`src/rtl/rom_pkg.sv`:
```
`default_nettype none
// ============================================================================
// Module   : rom_pkg
// Brief    : Shared defaults, table contents and FSM encoding for the burst ROM.
// Revision : 1.0 - initial release
// ============================================================================
package rom_pkg;

    localparam int c_DATA_W = 8;
    localparam int c_ADDR_W = 9;
    localparam logic [c_DATA_W-1:0] c_FILL_VAL = '1;

    // Low-address table; everything above it reads as the fill value.
    localparam int c_TABLE_LEN = 4;
    localparam logic [7:0] c_ROM_TABLE [c_TABLE_LEN] = '{8'd27, 8'd5, 8'h21, 8'd3};

    typedef enum logic [1:0] {
        IDLE  = 2'd0,
        FETCH = 2'd1,
        ZERO  = 2'd2,
        DONE  = 2'd3
    } state_t;

endpackage
`default_nettype wire

```
`src/rtl/rom_burst_reader_if.sv`:
```
`default_nettype none
// ============================================================================
// Module   : rom_burst_reader_if
// Brief    : Burst request and beat stream channels of the burst ROM reader.
// Revision : 1.0 - initial release
// ============================================================================
interface rom_burst_reader_if #(
    parameter int DATA_W = 8,
    parameter int ADDR_W = 9
);
    logic              startValid;
    logic              startReady;
    logic [ADDR_W-1:0] startAddr;
    logic [ADDR_W:0]   burstLen;
    logic              outValid;
    logic              outReady;
    logic [DATA_W-1:0] outData;
    logic              outLast;
    logic              busy;
    logic              done;

    modport master (
        output startValid, startAddr, burstLen, outReady,
        input  startReady, outValid, outData, outLast, busy, done
    );

    modport slave (
        input  startValid, startAddr, burstLen, outReady,
        output startReady, outValid, outData, outLast, busy, done
    );
endinterface
`default_nettype wire

```
`src/rtl/rom_array.sv`:
```
`default_nettype none
// ============================================================================
// Module   : rom_array
// Brief    : Registered-read constant memory; data appears one cycle after rd_en.
// Revision : 1.0 - initial release
// ============================================================================
module rom_array
    import rom_pkg::*;
#(
    parameter int                 DATA_W   = c_DATA_W,
    parameter int                 ADDR_W   = c_ADDR_W,
    parameter logic [DATA_W-1:0]  FILL_VAL = {DATA_W{1'b1}}
) (
    input  wire logic              clk,
    input  wire logic              i_rd_en,
    input  wire logic [ADDR_W-1:0] i_rd_addr,
    output logic      [DATA_W-1:0] o_rd_data
);

    function automatic logic [DATA_W-1:0] f_word(input logic [ADDR_W-1:0] a);
        if (int'(a) < c_TABLE_LEN)
            return DATA_W'(c_ROM_TABLE[a[1:0]]);
        return FILL_VAL;
    endfunction

    // Output register holds its value while rd_en is low, so it doubles as a stall stage.
    always_ff @(posedge clk) begin
        if (i_rd_en)
            o_rd_data <= f_word(i_rd_addr);
    end

endmodule
`default_nettype wire

```
`src/rtl/rom_burst_reader.sv`:
```
`default_nettype none
// ============================================================================
// Module   : rom_burst_reader
// Brief    : Streams bursts of consecutive ROM words through a 2-entry skid buffer.
//            Macro ROM_WRAP_EN: wrap addresses modulo DEPTH instead of truncating.
// Revision : 1.0 - initial release
// ============================================================================
module rom_burst_reader
    import rom_pkg::*;
#(
    parameter int                 DATA_W   = c_DATA_W,
    parameter int                 ADDR_W   = c_ADDR_W,
    parameter logic [DATA_W-1:0]  FILL_VAL = {DATA_W{1'b1}}
) (
    input  wire logic        control,
    input  wire logic        resetN,
    rom_burst_reader_if.slave bus
);

    localparam logic [ADDR_W-1:0] c_ADDR_ONE = ADDR_W'(1);
    localparam logic [ADDR_W:0]   c_LEN_ONE  = (ADDR_W+1)'(1);

    state_t            r_state;
    logic [ADDR_W-1:0] r_addr;
    logic [ADDR_W:0]   r_left;
    logic              r_rd_vld;
    logic              r_rd_last;
    logic [1:0]        r_cnt;
    logic [DATA_W-1:0] r_d0, r_d1;
    logic              r_l0, r_l1;
    logic              r_busy;
    logic              r_done;

    logic [DATA_W-1:0] w_rd_data;
    logic              w_pop, w_push, w_issue, w_issue_last, w_at_end;

    assign w_pop  = (r_cnt != 2'd0) && bus.outReady;
    assign w_push = r_rd_vld && ((r_cnt != 2'd2) || w_pop);
    // Only issue when the ROM output stage is free or draining this cycle.
    assign w_issue = (r_state == FETCH) && (r_left != '0) && (!r_rd_vld || w_push);

`ifdef ROM_WRAP_EN
    assign w_at_end = 1'b0;
`else
    assign w_at_end = (r_addr == {ADDR_W{1'b1}});
`endif
    assign w_issue_last = (r_left == c_LEN_ONE) || w_at_end;

    rom_array #(
        .DATA_W   (DATA_W),
        .ADDR_W   (ADDR_W),
        .FILL_VAL (FILL_VAL)
    ) u_rom_array (
        .clk       (control),
        .i_rd_en   (w_issue),
        .i_rd_addr (r_addr),
        .o_rd_data (w_rd_data)
    );

    always_ff @(posedge control or negedge resetN) begin
        if (!resetN) begin
            r_state   <= IDLE;
            r_addr    <= '0;
            r_left    <= '0;
            r_rd_vld  <= 1'b0;
            r_rd_last <= 1'b0;
            r_cnt     <= 2'd0;
            r_d0      <= '0;
            r_d1      <= '0;
            r_l0      <= 1'b0;
            r_l1      <= 1'b0;
            r_busy    <= 1'b0;
            r_done    <= 1'b0;
        end else begin
            case (r_state)
                IDLE: begin
                    if (bus.startValid) begin
                        r_addr  <= bus.startAddr;
                        r_left  <= bus.burstLen;
                        r_busy  <= 1'b1;
                        r_state <= (bus.burstLen == '0) ? ZERO : FETCH;
                    end
                end
                FETCH: begin
                    if (w_pop && r_l0) begin
                        r_state <= DONE;
                        r_done  <= 1'b1;
                    end
                end
                ZERO: begin
                    r_state <= DONE;
                    r_done  <= 1'b1;
                end
                DONE: begin
                    r_state <= IDLE;
                    r_done  <= 1'b0;
                    r_busy  <= 1'b0;
                end
                default: r_state <= IDLE;
            endcase

            if (w_issue) begin
                r_addr <= r_addr + c_ADDR_ONE;
                r_left <= w_issue_last ? '0 : r_left - c_LEN_ONE;
            end

            if (w_issue) begin
                r_rd_vld  <= 1'b1;
                r_rd_last <= w_issue_last;
            end else if (w_push) begin
                r_rd_vld  <= 1'b0;
            end

            // Skid buffer: entry 0 is the head presented on the output.
            case ({w_push, w_pop})
                2'b10: begin
                    if (r_cnt == 2'd0) begin
                        r_d0 <= w_rd_data;
                        r_l0 <= r_rd_last;
                    end else begin
                        r_d1 <= w_rd_data;
                        r_l1 <= r_rd_last;
                    end
                    r_cnt <= r_cnt + 2'd1;
                end
                2'b01: begin
                    r_d0  <= r_d1;
                    r_l0  <= (r_cnt == 2'd2) ? r_l1 : 1'b0;
                    r_cnt <= r_cnt - 2'd1;
                end
                2'b11: begin
                    if (r_cnt == 2'd1) begin
                        r_d0 <= w_rd_data;
                        r_l0 <= r_rd_last;
                    end else begin
                        r_d0 <= r_d1;
                        r_l0 <= r_l1;
                        r_d1 <= w_rd_data;
                        r_l1 <= r_rd_last;
                    end
                end
                default: ;
            endcase
        end
    end

    assign bus.startReady = !r_busy;
    assign bus.outValid   = (r_cnt != 2'd0);
    assign bus.outData    = r_d0;
    assign bus.outLast    = r_l0;
    assign bus.busy       = r_busy;
    assign bus.done       = r_done;

endmodule
`default_nettype wire
```
`src/flat_wrapper.sv`:
```
// flat-port wrapper written by rule: the top's interface ports become plain ports
module rom_burst_reader_flat import rom_pkg::*;
#(
    parameter int                 DATA_W   = c_DATA_W,
    parameter int                 ADDR_W   = c_ADDR_W,
    parameter logic [DATA_W-1:0]  FILL_VAL = {DATA_W{1'b1}}
)
  (control, resetN, bus_startValid, bus_startAddr, bus_burstLen, bus_outReady, bus_startReady, bus_outValid, bus_outData, bus_outLast, bus_busy, bus_done);
  rom_burst_reader_if #(.DATA_W(DATA_W), .ADDR_W(ADDR_W)) bus_i ();
  input  wire logic control;
  input  wire logic resetN;
  input wire logic [$bits(bus_i.startValid)-1:0] bus_startValid;
  input wire logic [$bits(bus_i.startAddr)-1:0] bus_startAddr;
  input wire logic [$bits(bus_i.burstLen)-1:0] bus_burstLen;
  input wire logic [$bits(bus_i.outReady)-1:0] bus_outReady;
  output wire logic [$bits(bus_i.startReady)-1:0] bus_startReady;
  output wire logic [$bits(bus_i.outValid)-1:0] bus_outValid;
  output wire logic [$bits(bus_i.outData)-1:0] bus_outData;
  output wire logic [$bits(bus_i.outLast)-1:0] bus_outLast;
  output wire logic [$bits(bus_i.busy)-1:0] bus_busy;
  output wire logic [$bits(bus_i.done)-1:0] bus_done;
  assign bus_i.startValid = bus_startValid;
  assign bus_i.startAddr = bus_startAddr;
  assign bus_i.burstLen = bus_burstLen;
  assign bus_i.outReady = bus_outReady;
  assign bus_startReady = bus_i.startReady;
  assign bus_outValid = bus_i.outValid;
  assign bus_outData = bus_i.outData;
  assign bus_outLast = bus_i.outLast;
  assign bus_busy = bus_i.busy;
  assign bus_done = bus_i.done;
  rom_burst_reader #(.DATA_W(DATA_W), .ADDR_W(ADDR_W), .FILL_VAL(FILL_VAL)) u_core (.control(control), .resetN(resetN), .bus(bus_i));
endmodule
```
`config.mk`:
```
export PLATFORM = ihp-sg13g2
export DESIGN_NAME = rom_burst_reader_flat
export DESIGN_NICKNAME = d
export VERILOG_FILES = /design/src/rtl/rom_pkg.sv /design/src/rtl/rom_burst_reader_if.sv /design/src/rtl/rom_array.sv /design/src/rtl/rom_burst_reader.sv /design/src/flat_wrapper.sv
export SDC_FILE = /design/constraint.sdc
export NUM_CORES = 1
export LEC_CHECK = 0
export BUFFER_PORTS_ARGS = -buffer_cell sg13g2_buf_2
export CAP_MARGIN = 20
export CORE_MARGIN = 30
export CORE_UTILIZATION = 30
export DETAILED_ROUTE_END_ITERATION = 7
export SLEW_MARGIN = 10
export SYNTH_ARGS = -nofsm -noshare
export SYNTH_HDL_FRONTEND = slang
export SYNTH_SLANG_ARGS = --single-unit
```
`constraint.sdc`:
```
create_clock -name control -period 2.7 [get_ports control]
set_clock_uncertainty 0.05 [all_clocks]
set_input_delay 0.405 -clock control [delete_from_list [all_inputs] [get_ports control]]
set_output_delay 0.405 -clock control [all_outputs]
set_load 0.01 [all_outputs]
```
==> results of run 1 <==
-- metal layers --
metal | vias up | track usage, %
Metal1 | 1163 | -
Metal2 | 983 | 8.82
Metal3 | 45 | 5.84
Metal5 | - | 0
Metal4 | 0 | 0.0794
-- registers in the layout (all words and copies together), names as in the netlist, 2 cells and up --
signal / flops
u_core.r_left: 10
u_core.r_addr: 9
u_core.bus.outData: 6
u_core.r_d1: 6
u_core.u_rom_array.o_rd_data: 5
u_core.r_cnt: 2
u_core.r_state: 2
-- worst min-delay path, cell delays in order (launching register included) --
cell      delay (ns)
dfrbpq_1        0.17
inv_1           0.04
nand2_1         0.04
-- where the power goes --
| group | switching, mW | total [mW] | internal (mW) |
|---|---|---|---|
| registers | 0.172 | 1.53 | 1.36 |
| logic | 0.554 | 0.945 | 0.391 |
| clock network | 0.146 | 0.272 | 0.125 |
-- placed cells by master (no fill, tap or decap), types with 5 or more instances in the layout --
cell type  netlist  routed
dfrbpq_1        46      46
nor3_1           8       8
mux2_1           5       5
a21oi_1         18      18
buf_4            4       9
nand3_1         11      11
nor2b_1         10      10
buf_2            4      35
buf_1            6      20
nand2_1         28      28
nand4_1          8       8
a22oi_1         23      23
inv_1           26      28
o21ai_1         36      36
tiehi            1       5
nor2_1          18      18
-- through the flow --
step / cell area (µm²) / setup WS (ns) / hold slack, ns / total power, mW / cells
finish: 4990 / 1.10 / 0.235 / 2.75 / 343
global route: 4990 / 0.986 / 0.257 / 2.94 / 343
CTS: 4990 / 1.11 / 0.239 / 2.77 / 343
detailed placement: 4850 / 1.08 / 0.227 / 2.50 / 332
global placement: 4850 / 1.13 / 0.220 / 2.48 / 332
floorplan: 4550 / 1.39 / 0.211 / 2.23 / 292
-- final cells by class --
class                           count  area share, %
Sequential cell                    46           45.2
Clock inverter                      2          0.218
Multi-Input combinational cell    200           39.1
Inverter                           26           2.84
Clock buffer                        9           2.62
Timing Repair Buffer               55           9.28
Tie cell                            5          0.728
-- logic make-up (layout without fill, tap and decap cells) --
logic type             after synthesis  count (layout)  share of synthesized area, %
AOI/OAI and AO/OA                   84              84                          18.5
buffers and inverters               41              92                          6.71
DFF                                 46              46                          49.9
muxes                                5               5                          2.01
other                                1               5                         0.161
and+or+nand+nor                    111             111                          22.7
-- worst max-delay path by stage --
| stage | slack [ns] | startpoint | end |
|---|---|---|---|
| 2_1_floorplan | 1.39 | bus_outReady | u_core.r_left[9] |
| 3_3_place_gp | 1.13 | bus_outReady | u_core.r_addr[3] |
| 3_5_place_dp | 1.08 | bus_outReady | u_core.r_addr[4] |
| 4_1_cts | 1.11 | u_core.r_left[2] | u_core.r_addr[4] |
| 5_1_grt | 0.99 | u_core.r_left[2] | u_core.r_addr[4] |
| 6_report | 1.10 | u_core.r_left[2] | u_core.r_addr[4] |
==> flow_metrics.env, run 1 <==
export IMPL_slowest_delay_ns=0.26
export IMPL_cp_end_kind="register"
export IMPL_r2r_slack_ns=1.10
export IMPL_fin_setup_tns_ns=0
export IMPL_drv_fanout=0
export IMPL_rsz0062_at_grt="false"
export IMPL_critPathMostFrequentCell="buf_1"
export IMPL_syn_area_um2=4520
export IMPL_synth_area_top_cells="dfrbpq_1 (50%), o21ai_1 (7.2%), a22oi_1 (5.5%)"
export IMPL_startpoint_type="register"
export IMPL_vias_per_cell=6.39
export IMPL_hold_class="reg -> reg"
export IMPL_gp_congestion=0.482
export IMPL_rows=32
export IMPL_wl_metal2_um=4540
export IMPL_nFillCells=1007
export IMPL_clk_insertion_delay_late_ns=0.23
export IMPL_layout_drive_gt1_share_pct=14.9
export IMPL_drc=0
export IMPL_synthTopCellsByCount="dfrbpq_1 (46), o21ai_1 (36), nand2_1 (28)"
export IMPL_r2r_end="u_core.r_addr[4]"
export IMPL_detail_route_wl_per_cell_um=25.5
export IMPL_multi_input_area_um2=1950
export IMPL_dr_first_iter_drc_count=120
export IMPL_cp_max_fo=8
export IMPL_die_area_um2=33400
export IMPL_cts_buffers=9
export IMPL_synth_seq_cells=46
export IMPL_worstMarginPinSlew_ns=0.490
export IMPL_hold_depth=2
export IMPL_die_h_um=183
export IMPL_setup_violations=0
export IMPL_cp_data_required_time_ns=2.75
export IMPL_yosysMostFrequentCell="dfrbpq_1"
export IMPL_top_layer="Metal4"
export IMPL_cts_htree_levels=3
export IMPL_num_io_pins=36
export IMPL_p_leak_nw=628
export IMPL_cts_root_buf="buf_4"
export IMPL_synth_top_area_cell="dfrbpq_1"
export IMPL_postCtsResizedCells=0
export IMPL_fin_crit_ns=1.60
export IMPL_n_tap_cell=0
export IMPL_powerDensity_nw_per_um2=551
export IMPL_grt_max_degree=9
export IMPL_cts_max_path_buffers=2
export IMPL_hold_viol_final=0
export IMPL_dp_hpwl_um=6990
export IMPL_finalCritPeriodShare_pct=59.1
export IMPL_synth_area_per_cell_um2=15.7
export IMPL_r2r_cells=7
export IMPL_ys_flop_type="dfrbpq_1"
export IMPL_hold_path_startpoint="u_core.r_d1[0]"
export IMPL_register_area_um2=2250
export IMPL_cts_hold_buf=0
export IMPL_critical_path_top_delay_family="simple AND/OR/NAND/NOR gates"
export IMPL_grt_ovfl_total=0
export IMPL_drv_cap=0
export IMPL_syn_to_final_growth_pct=10.4
export IMPL_cts_tree="done"
export IMPL_metal4WireLength_um=230
export IMPL_port_buffers=35
export IMPL_crit_chain="nor4_2 -> nand3_1 -> buf_1 -> a21oi_2 -> buf_1 -> a21oi_1 -> o21ai_1"
export IMPL_path_class="reg -> reg"
export IMPL_synth_distinct_cells=31
export IMPL_dieWidth_um=183
export IMPL_crit_slowest_cell="nor4_2"
export IMPL_slew_viol_final=0
export IMPL_syn_inst=288
export IMPL_dr_pass1_iters=4
export IMPL_insertedDiodeCount=0
export IMPL_vias=2191
export IMPL_postCtsSetupRepairBufs=0
export IMPL_grt_pass1_vias=2213
export IMPL_cp_depth=7
export IMPL_cts_sinks=46
export IMPL_clkTransAtPathRegs_ns=0.05
export IMPL_initial_core_util_pct=30.5
export IMPL_wirelength_um=8750
export IMPL_dr_wl_metal3_um=3980
export IMPL_path_buf_inv=2
export IMPL_rr_startpoint="u_core.r_left[2]"
export IMPL_yosysWarningCount=1
export IMPL_core_um2=14800
export IMPL_fmax_mhz=627
export IMPL_post_route_util_pct=33.7
export IMPL_antenna_found_initial=0
export IMPL_grt_pass1_wl_um=13800
export IMPL_slew_headroom_pct=80.5
export IMPL_yosysSeqAreaShare_pct=49.9
export IMPL_final_antenna_net_count=0
export IMPL_status="finished, final reports clean"
export IMPL_cp_data_arrival_time_ns=1.65
export IMPL_ir_drop_mv=5.85
export IMPL_yosysTopAreaCellShare_pct=49.9
export IMPL_min_to="u_core.r_d1[0]"
export IMPL_layout_nets=366
export IMPL_grtUsageTotal_pct=3.60
(Power assumes the default switching activity.)
==> run 2, diff against run 1 <==
--- a/config.mk
+++ b/config.mk
@@ -5,6 +5,7 @@
 export SDC_FILE = /design/constraint.sdc
 export NUM_CORES = 1
 export LEC_CHECK = 0
+export ABC_AREA = 1
 export BUFFER_PORTS_ARGS = -buffer_cell sg13g2_buf_2
 export CAP_MARGIN = 20
 export CORE_MARGIN = 30
==> constraint.sdc (replaced) <==
create_clock -name control -period 1.5 [get_ports control]
set_clock_uncertainty 0.05 [all_clocks]
set_input_delay 0.225 -clock control [delete_from_list [all_inputs] [get_ports control]]
set_output_delay 0.225 -clock control [all_outputs]
set_load 0.01 [all_outputs]
==> run 2 against run 1 <==
  * Routed wire length fell by 0.91%
  * Sequential power rose by 81%
  * Cell count rose by 7.9%
  * Utilization rose by 0.83 points
  * Hold slack got worse by 0.083 ns
  * Critical path depth rose by 2
  * Critical path type unchanged
  * Largest cell class unchanged
  * Highest routed layer unchanged
==> flow_metrics.env, run 2 <==
export IMPL_p_leak_nw=615
export IMPL_final_antenna_net_count=0
export IMPL_cts_root_buf="buf_4"
export IMPL_layout_commonest_cell="dfrbpq_1"
export IMPL_layout_drive_gt1_share_pct=18.6
export IMPL_grt_max_degree=9
export IMPL_drv_cap=0
export IMPL_fin_crit_ns=1.37
export IMPL_synth_distinct_cells=29
export IMPL_clkTransAtPathRegs_ns=0.05
export IMPL_cp_data_required_time_ns=1.55
export IMPL_cp_max_fo=7
export IMPL_port_buffers=35
export IMPL_hold_class="in -> reg"
export IMPL_setup_violations=0
export IMPL_core_um2=14700
export IMPL_crit_chain="nor2_2 -> nand2_2 -> nor2b_2 -> nand3_1 -> nand2b_2 -> buf_2 -> buf_1 -> o21ai_1 -> a21oi_1"
export IMPL_cp_data_arrival_time_ns=1.42
export IMPL_status="finished, final reports clean"
export IMPL_gp_congestion=0.494
export IMPL_layout_nets=393
export IMPL_detail_route_wl_per_cell_um=23.4
export IMPL_drv_fanout=0
export IMPL_insertedDiodeCount=0
export IMPL_grt_pass1_vias=2251
export IMPL_startpoint_type="register"
export IMPL_path_class="reg -> reg"
export IMPL_grtUsageTotal_pct=3.61
export IMPL_largest_reg_flops=10
export IMPL_fin_setup_tns_ns=0
export IMPL_synth_area_top_cells="dfrbpq_1 (50%), nand2_1 (7.1%), o21ai_1 (6.7%)"
export IMPL_rows=32
export IMPL_syn_inst=299
export IMPL_cts_buffers=9
export IMPL_grt_use_metal2_pct=8.25
export IMPL_dr_first_iter_drc_count=65
export IMPL_ys_flop_type="dfrbpq_1"
export IMPL_antenna_found_initial=0
export IMPL_fin_ws_ns=0.127
export IMPL_worstMarginPinSlew_ns=0.246
export IMPL_final_cell_mix="dfrbpq_1 (46), nand2_1 (44), buf_2 (41)"
export IMPL_busiest_layer="Metal2"
export IMPL_synth_top_area_cell="dfrbpq_1"
export IMPL_finalCritPeriodShare_pct=91.5
export IMPL_cts_sinks=46
export IMPL_synth_area_per_cell_um2=15.0
export IMPL_cts_tree="done"
export IMPL_drc=0
export IMPL_ir_drop_mv=8.50
export IMPL_dp_worst_setup_slack_ns=0.125
export IMPL_cts_htree_levels=3
export IMPL_metal3_usage_pct=6.38
export IMPL_yosysTopAreaCellShare_pct=50.1
export IMPL_num_io_pins=36
export IMPL_grt_pass1_wl_um=13800
export IMPL_cts_max_path_buffers=2
export IMPL_regMostFlops="u_core.r_left"
export IMPL_yosysMostFrequentCell="dfrbpq_1"
export IMPL_yosysSeqAreaShare_pct=50.1
export IMPL_slowest_delay_ns=0.23
export IMPL_cp_end_kind="register"
export IMPL_wirelength_um=8670
export IMPL_grt_ovfl_total=0
export IMPL_fmax_mhz=728
export IMPL_synthTopCellsByCount="dfrbpq_1 (46), nand2_1 (44), o21ai_1 (33)"
export IMPL_dieWidth_um=182
export IMPL_top_regs="u_core.r_left x10, u_core.r_addr x9"
export IMPL_powerDensity_nw_per_um2=1010
export IMPL_dp_hpwl_um=6840
export IMPL_grt_metal4_usage_pct=0
export IMPL_clk_insertion_delay_late_ns=0.23
export IMPL_rsz0062_at_grt="false"
export IMPL_hold_viol_final=0
export IMPL_vias_per_cell=5.84
export IMPL_dr_pass1_iters=4
export IMPL_cts_hold_buf=0
export IMPL_synth_seq_cells=46
export IMPL_slew_headroom_pct=90.2
export IMPL_yosysWarningCount=1
export IMPL_slew_viol_final=0
export IMPL_syn_to_final_growth_pct=13.2
export IMPL_crit_slowest_cell="dfrbpq_1"
export IMPL_die_area_um2=33300
export IMPL_syn_area_um2=4500
export IMPL_initial_core_util_pct=30.5
export IMPL_vias=2159
export IMPL_n_tap_cell=0
export IMPL_die_h_um=182
==> run 2: cell types whose count changed in the layout (fill, tap and decap cells not counted), moves of 5 or more <==
| cell | change |
|---|---|
| a22oi_1 | -14 |
| nor2_2 | +9 |
| nand2_1 | +16 |
| nand4_1 | -7 |
| nor2b_1 | -5 |
| nor3_1 | -5 |
| inv_1 | +6 |
| nand3_1 | +19 |
| buf_2 | +6 |
| xnor2_1 | +8 |
==> run 2: worst max-delay path: cells and delay by family, from the launching register on <==
family	cells	cell delay, ns
AOI/OAI and AO/OA	2	0.17
DFF	1	0.23
buffers and inverters	2	0.28
and+or+nand+nor	5	0.51
==> run 2: path summary, 6_finish.rpt <==
kind                                         end  cells after the start  slack [ns]              from
worst max-delay path            u_core.r_left[7]                      9        0.13  u_core.r_left[0]
worst min-delay path            u_core.r_addr[6]                      3        0.15  bus_startAddr[6]
worst max register to register  u_core.r_left[7]                      9        0.13  u_core.r_left[0]
worst min register to register       u_core.r_l1                      2        0.24       u_core.r_l1
max in group asynchronous       u_core.r_addr[7]                      3        0.80            resetN
min in group asynchronous       u_core.r_left[1]                      1        0.16            resetN
==> run 2: cell families after synthesis <==
group,after synthesis,share of synthesized area (%)
and+or+nand+nor,132,25.2
AOI/OAI and AO/OA,66,13.8
DFF,46,50.1
buffers and inverters,44,7.30
xor gates and xnor gates,8,2.58
muxes,2,0.807
other,1,0.161
==> run 2: final cells by class <==
type,instances,area (µm²)
clock buffer,9,131
clock inverter,2,10.9
fill,1014,9660
inverter,34,189
multi-input combinational,208,1910
sequential,46,2250
tie,5,36.3
timing repair buffer,66,561
==> run 2: stage by stage <==
step / cell area (µm²) / hold slack [ns] / power (mW) / std cells / utilization (%)
after floorplan: 4530 / 0.216 / 4.16 / 303 / -
after global placement: 4910 / 0.229 / 4.59 / 355 / 33.3
after detailed placement: 4910 / 0.232 / 4.64 / 355 / 33.3
after CTS: 5050 / 0.138 / 5.15 / 366 / 34.3
after global routing: 5090 / 0.126 / 5.52 / 370 / 34.5
final: 5090 / 0.152 / 5.15 / 370 / 34.5
==> run 2: power breakdown <==
group	internal (mW)	switching [mW]
Combinational	0.794	1.10
Clock	0.225	0.270
Sequential	2.49	0.278
Total	3.51	1.65
==> run 2: routing by layer <==
metal	part of all wire, %	wire length [µm]
Metal5	0	0
Metal4	0.98	85
Metal3	47	4110
Metal2	52	4470
==> run 2: what timing repair did <==
action / CTS / global route
setup endpoints to repair: 0 / 7
gates resized for setup: 0 / 2
setup buffers: 0 / 4
==> run 3, diff against run 2 <==
--- a/config.mk
+++ b/config.mk
@@ -11,6 +11,7 @@
 export CORE_MARGIN = 30
 export CORE_UTILIZATION = 30
 export DETAILED_ROUTE_END_ITERATION = 7
+export PLACE_DENSITY_LB_ADDON = 0.12
 export SLEW_MARGIN = 10
 export SYNTH_ARGS = -nofsm -noshare
 export SYNTH_HDL_FRONTEND = slang
==> run 3 against run 2 <==
  * First-iteration DRC count is 4.6% lower
  * Combinational power is 2% lower
  * Via count is 3.6% lower
  * Routed wire length is 1.1% lower
  * Critical path depth is 1 higher
  * Largest cell class unchanged
  * Largest power group unchanged
  * Sequential power hardly changed
  * Clock power hardly changed
  * Critical path type unchanged
==> flow_metrics.env, run 3 (synthesis gave the netlist of run 2 again) <==
export IMPL_status="finished, final reports clean"
export IMPL_insertedDiodeCount=0
export IMPL_cp_data_arrival_time_ns=1.39
export IMPL_fmax_mhz=744
export IMPL_ir_drop_mv=19.2
export IMPL_port_buffers=35
export IMPL_die_area_um2=33300
export IMPL_rr_startpoint="u_core.r_left[0]"
export IMPL_stdcell_count=364
export IMPL_nFillCells=991
export IMPL_clk_insertion_delay_late_ns=0.23
export IMPL_slew_viol_final=0
export IMPL_regMostFlops="u_core.r_left"
export IMPL_cts_max_path_buffers=2
export IMPL_grt_ovfl_total=0
export IMPL_hold_viol_final=0
export IMPL_detail_route_wl_per_cell_um=23.6
export IMPL_grtUsageTotal_pct=3.54
export IMPL_startpoint_type="register"
export IMPL_top_regs="u_core.r_left x10, u_core.r_addr x9"
export IMPL_cp_data_required_time_ns=1.55
export IMPL_r2r_slack_ns=0.16
export IMPL_fin_ws_ns=0.156
export IMPL_r2r_cells=10
export IMPL_powerDensity_nw_per_um2=1010
export IMPL_holdWs_ns=0.149
export IMPL_vias_per_cell=5.72
export IMPL_drv_cap=0
export IMPL_grt_pass1_vias=2269
export IMPL_layout_commonest_cell="dfrbpq_1"
export IMPL_largest_reg_flops=10
export IMPL_dp_worst_setup_slack_ns=0.164
export IMPL_cts_htree_levels=3
export IMPL_final_antenna_net_count=0
export IMPL_wl_metal2_um=4640
export IMPL_initial_core_util_pct=30.5
export IMPL_critPathLaunch="u_core.r_left[0]"
export IMPL_dr_pass1_iters=4
export IMPL_cp_end_kind="register"
export IMPL_die_h_um=182
export IMPL_core_um2=14700
export IMPL_antenna_found_initial=0
export IMPL_hold_class="in -> reg"
export IMPL_wirelength_um=8570
export IMPL_grt_pass1_wl_um=13500
export IMPL_numPlacedInstances=353
export IMPL_metal4WireLength_um=29
export IMPL_dieWidth_um=182
export IMPL_fin_crit_ns=1.34
export IMPL_cp_max_fo=8
export IMPL_cts_buffers=9
export IMPL_n_tap_cell=0
export IMPL_finalCritPeriodShare_pct=89.6
export IMPL_final_cell_mix="dfrbpq_1 (46), nand2_1 (44), buf_2 (41)"
export IMPL_rows=32
export IMPL_path_class="reg -> reg"
export IMPL_clkTransAtPathRegs_ns=0.05
export IMPL_slew_headroom_pct=88.1
export IMPL_cts_hold_buf=0
export IMPL_postCtsResizedCells=0
export IMPL_crit_path_end="u_core.r_addr[0]"
export IMPL_grt_max_degree=9
export IMPL_rsz0062_at_grt="false"
export IMPL_layout_drive_gt1_share_pct=18.7
export IMPL_layout_nets=387
export IMPL_fin_setup_tns_ns=0
export IMPL_drc=0
export IMPL_dr_wl_metal3_um=3910
export IMPL_p_leak_nw=624
export IMPL_cts_sinks=46
export IMPL_postCtsSetupRepairBufs=0
export IMPL_worstMarginPinSlew_ns=0.298
export IMPL_cts_root_buf="buf_4"
export IMPL_drv_fanout=0
export IMPL_r2r_end="u_core.r_addr[0]"
export IMPL_syn_to_final_growth_pct=12.2
export IMPL_cts_tree="done"
export IMPL_num_io_pins=36
export IMPL_dp_hpwl_um=6880
export IMPL_setup_violations=0
export IMPL_dr_first_iter_drc_count=62
export IMPL_gp_congestion=0.494
export IMPL_vias=2082
[run 3: worst min-delay path by stage]
stage                startpoint               end  cells after the start
2_1_floorplan       u_core.r_l1       u_core.r_l1                      2
3_3_place_gp     u_core.r_d1[0]    u_core.r_d1[0]                      2
3_5_place_dp     u_core.r_d1[0]    u_core.r_d1[0]                      2
4_1_cts        bus_startAddr[2]  u_core.r_addr[2]                      3
5_1_grt        bus_startAddr[4]  u_core.r_addr[4]                      3
6_report       bus_startAddr[4]  u_core.r_addr[4]                      3
[run 3: cell type report]
cell class,instances,area [µm²],share of cell area [%]
Inverter,34,189,3.74
Clock buffer,9,131,2.59
Tie cell,5,36.3,0.719
Timing Repair Buffer,60,517,10.3
Clock inverter,2,10.9,0.216
Sequential cell,46,2250,44.7
Multi-Input combinational cell,208,1910,37.8
[run 3: critical path: stages (launching register included)]
cell	delay, ns
dfrbpq_1	0.23
nor2_2	0.11
nand2_2	0.11
nor2b_2	0.07
nand3_1	0.12
nand2b_2	0.13
nand2_2	0.13
buf_4	0.13
inv_2	0.05
nand2_1	0.05
o21ai_1	0.04
[run 3: power breakdown]
part,internal [mW],switching (mW),total [mW]
Combinational,0.779,1.07,1.85
Sequential,2.49,0.270,2.76
Clock,0.225,0.269,0.494
[run 3: routing by layer]
metal   up-vias  global-route usage (%)  share of wire [%]
Metal1     1148                       -                  -
Metal2      926                    8.30                 54
Metal3        8                    6.10                 46
Metal5        -                       0                  0
Metal4        0                       0               0.34
[run 3: per-stage QoR]
step           util [%]  total power [mW]  instance area, µm²
2_1_floorplan         -              4.16                4530
5_1_grt            34.2              5.49                5040
6_report           34.2              5.10                5040
3_3_place_gp       33.2              4.66                4900
4_1_cts            34.2              5.17                5040
3_5_place_dp       33.2              4.66                4900
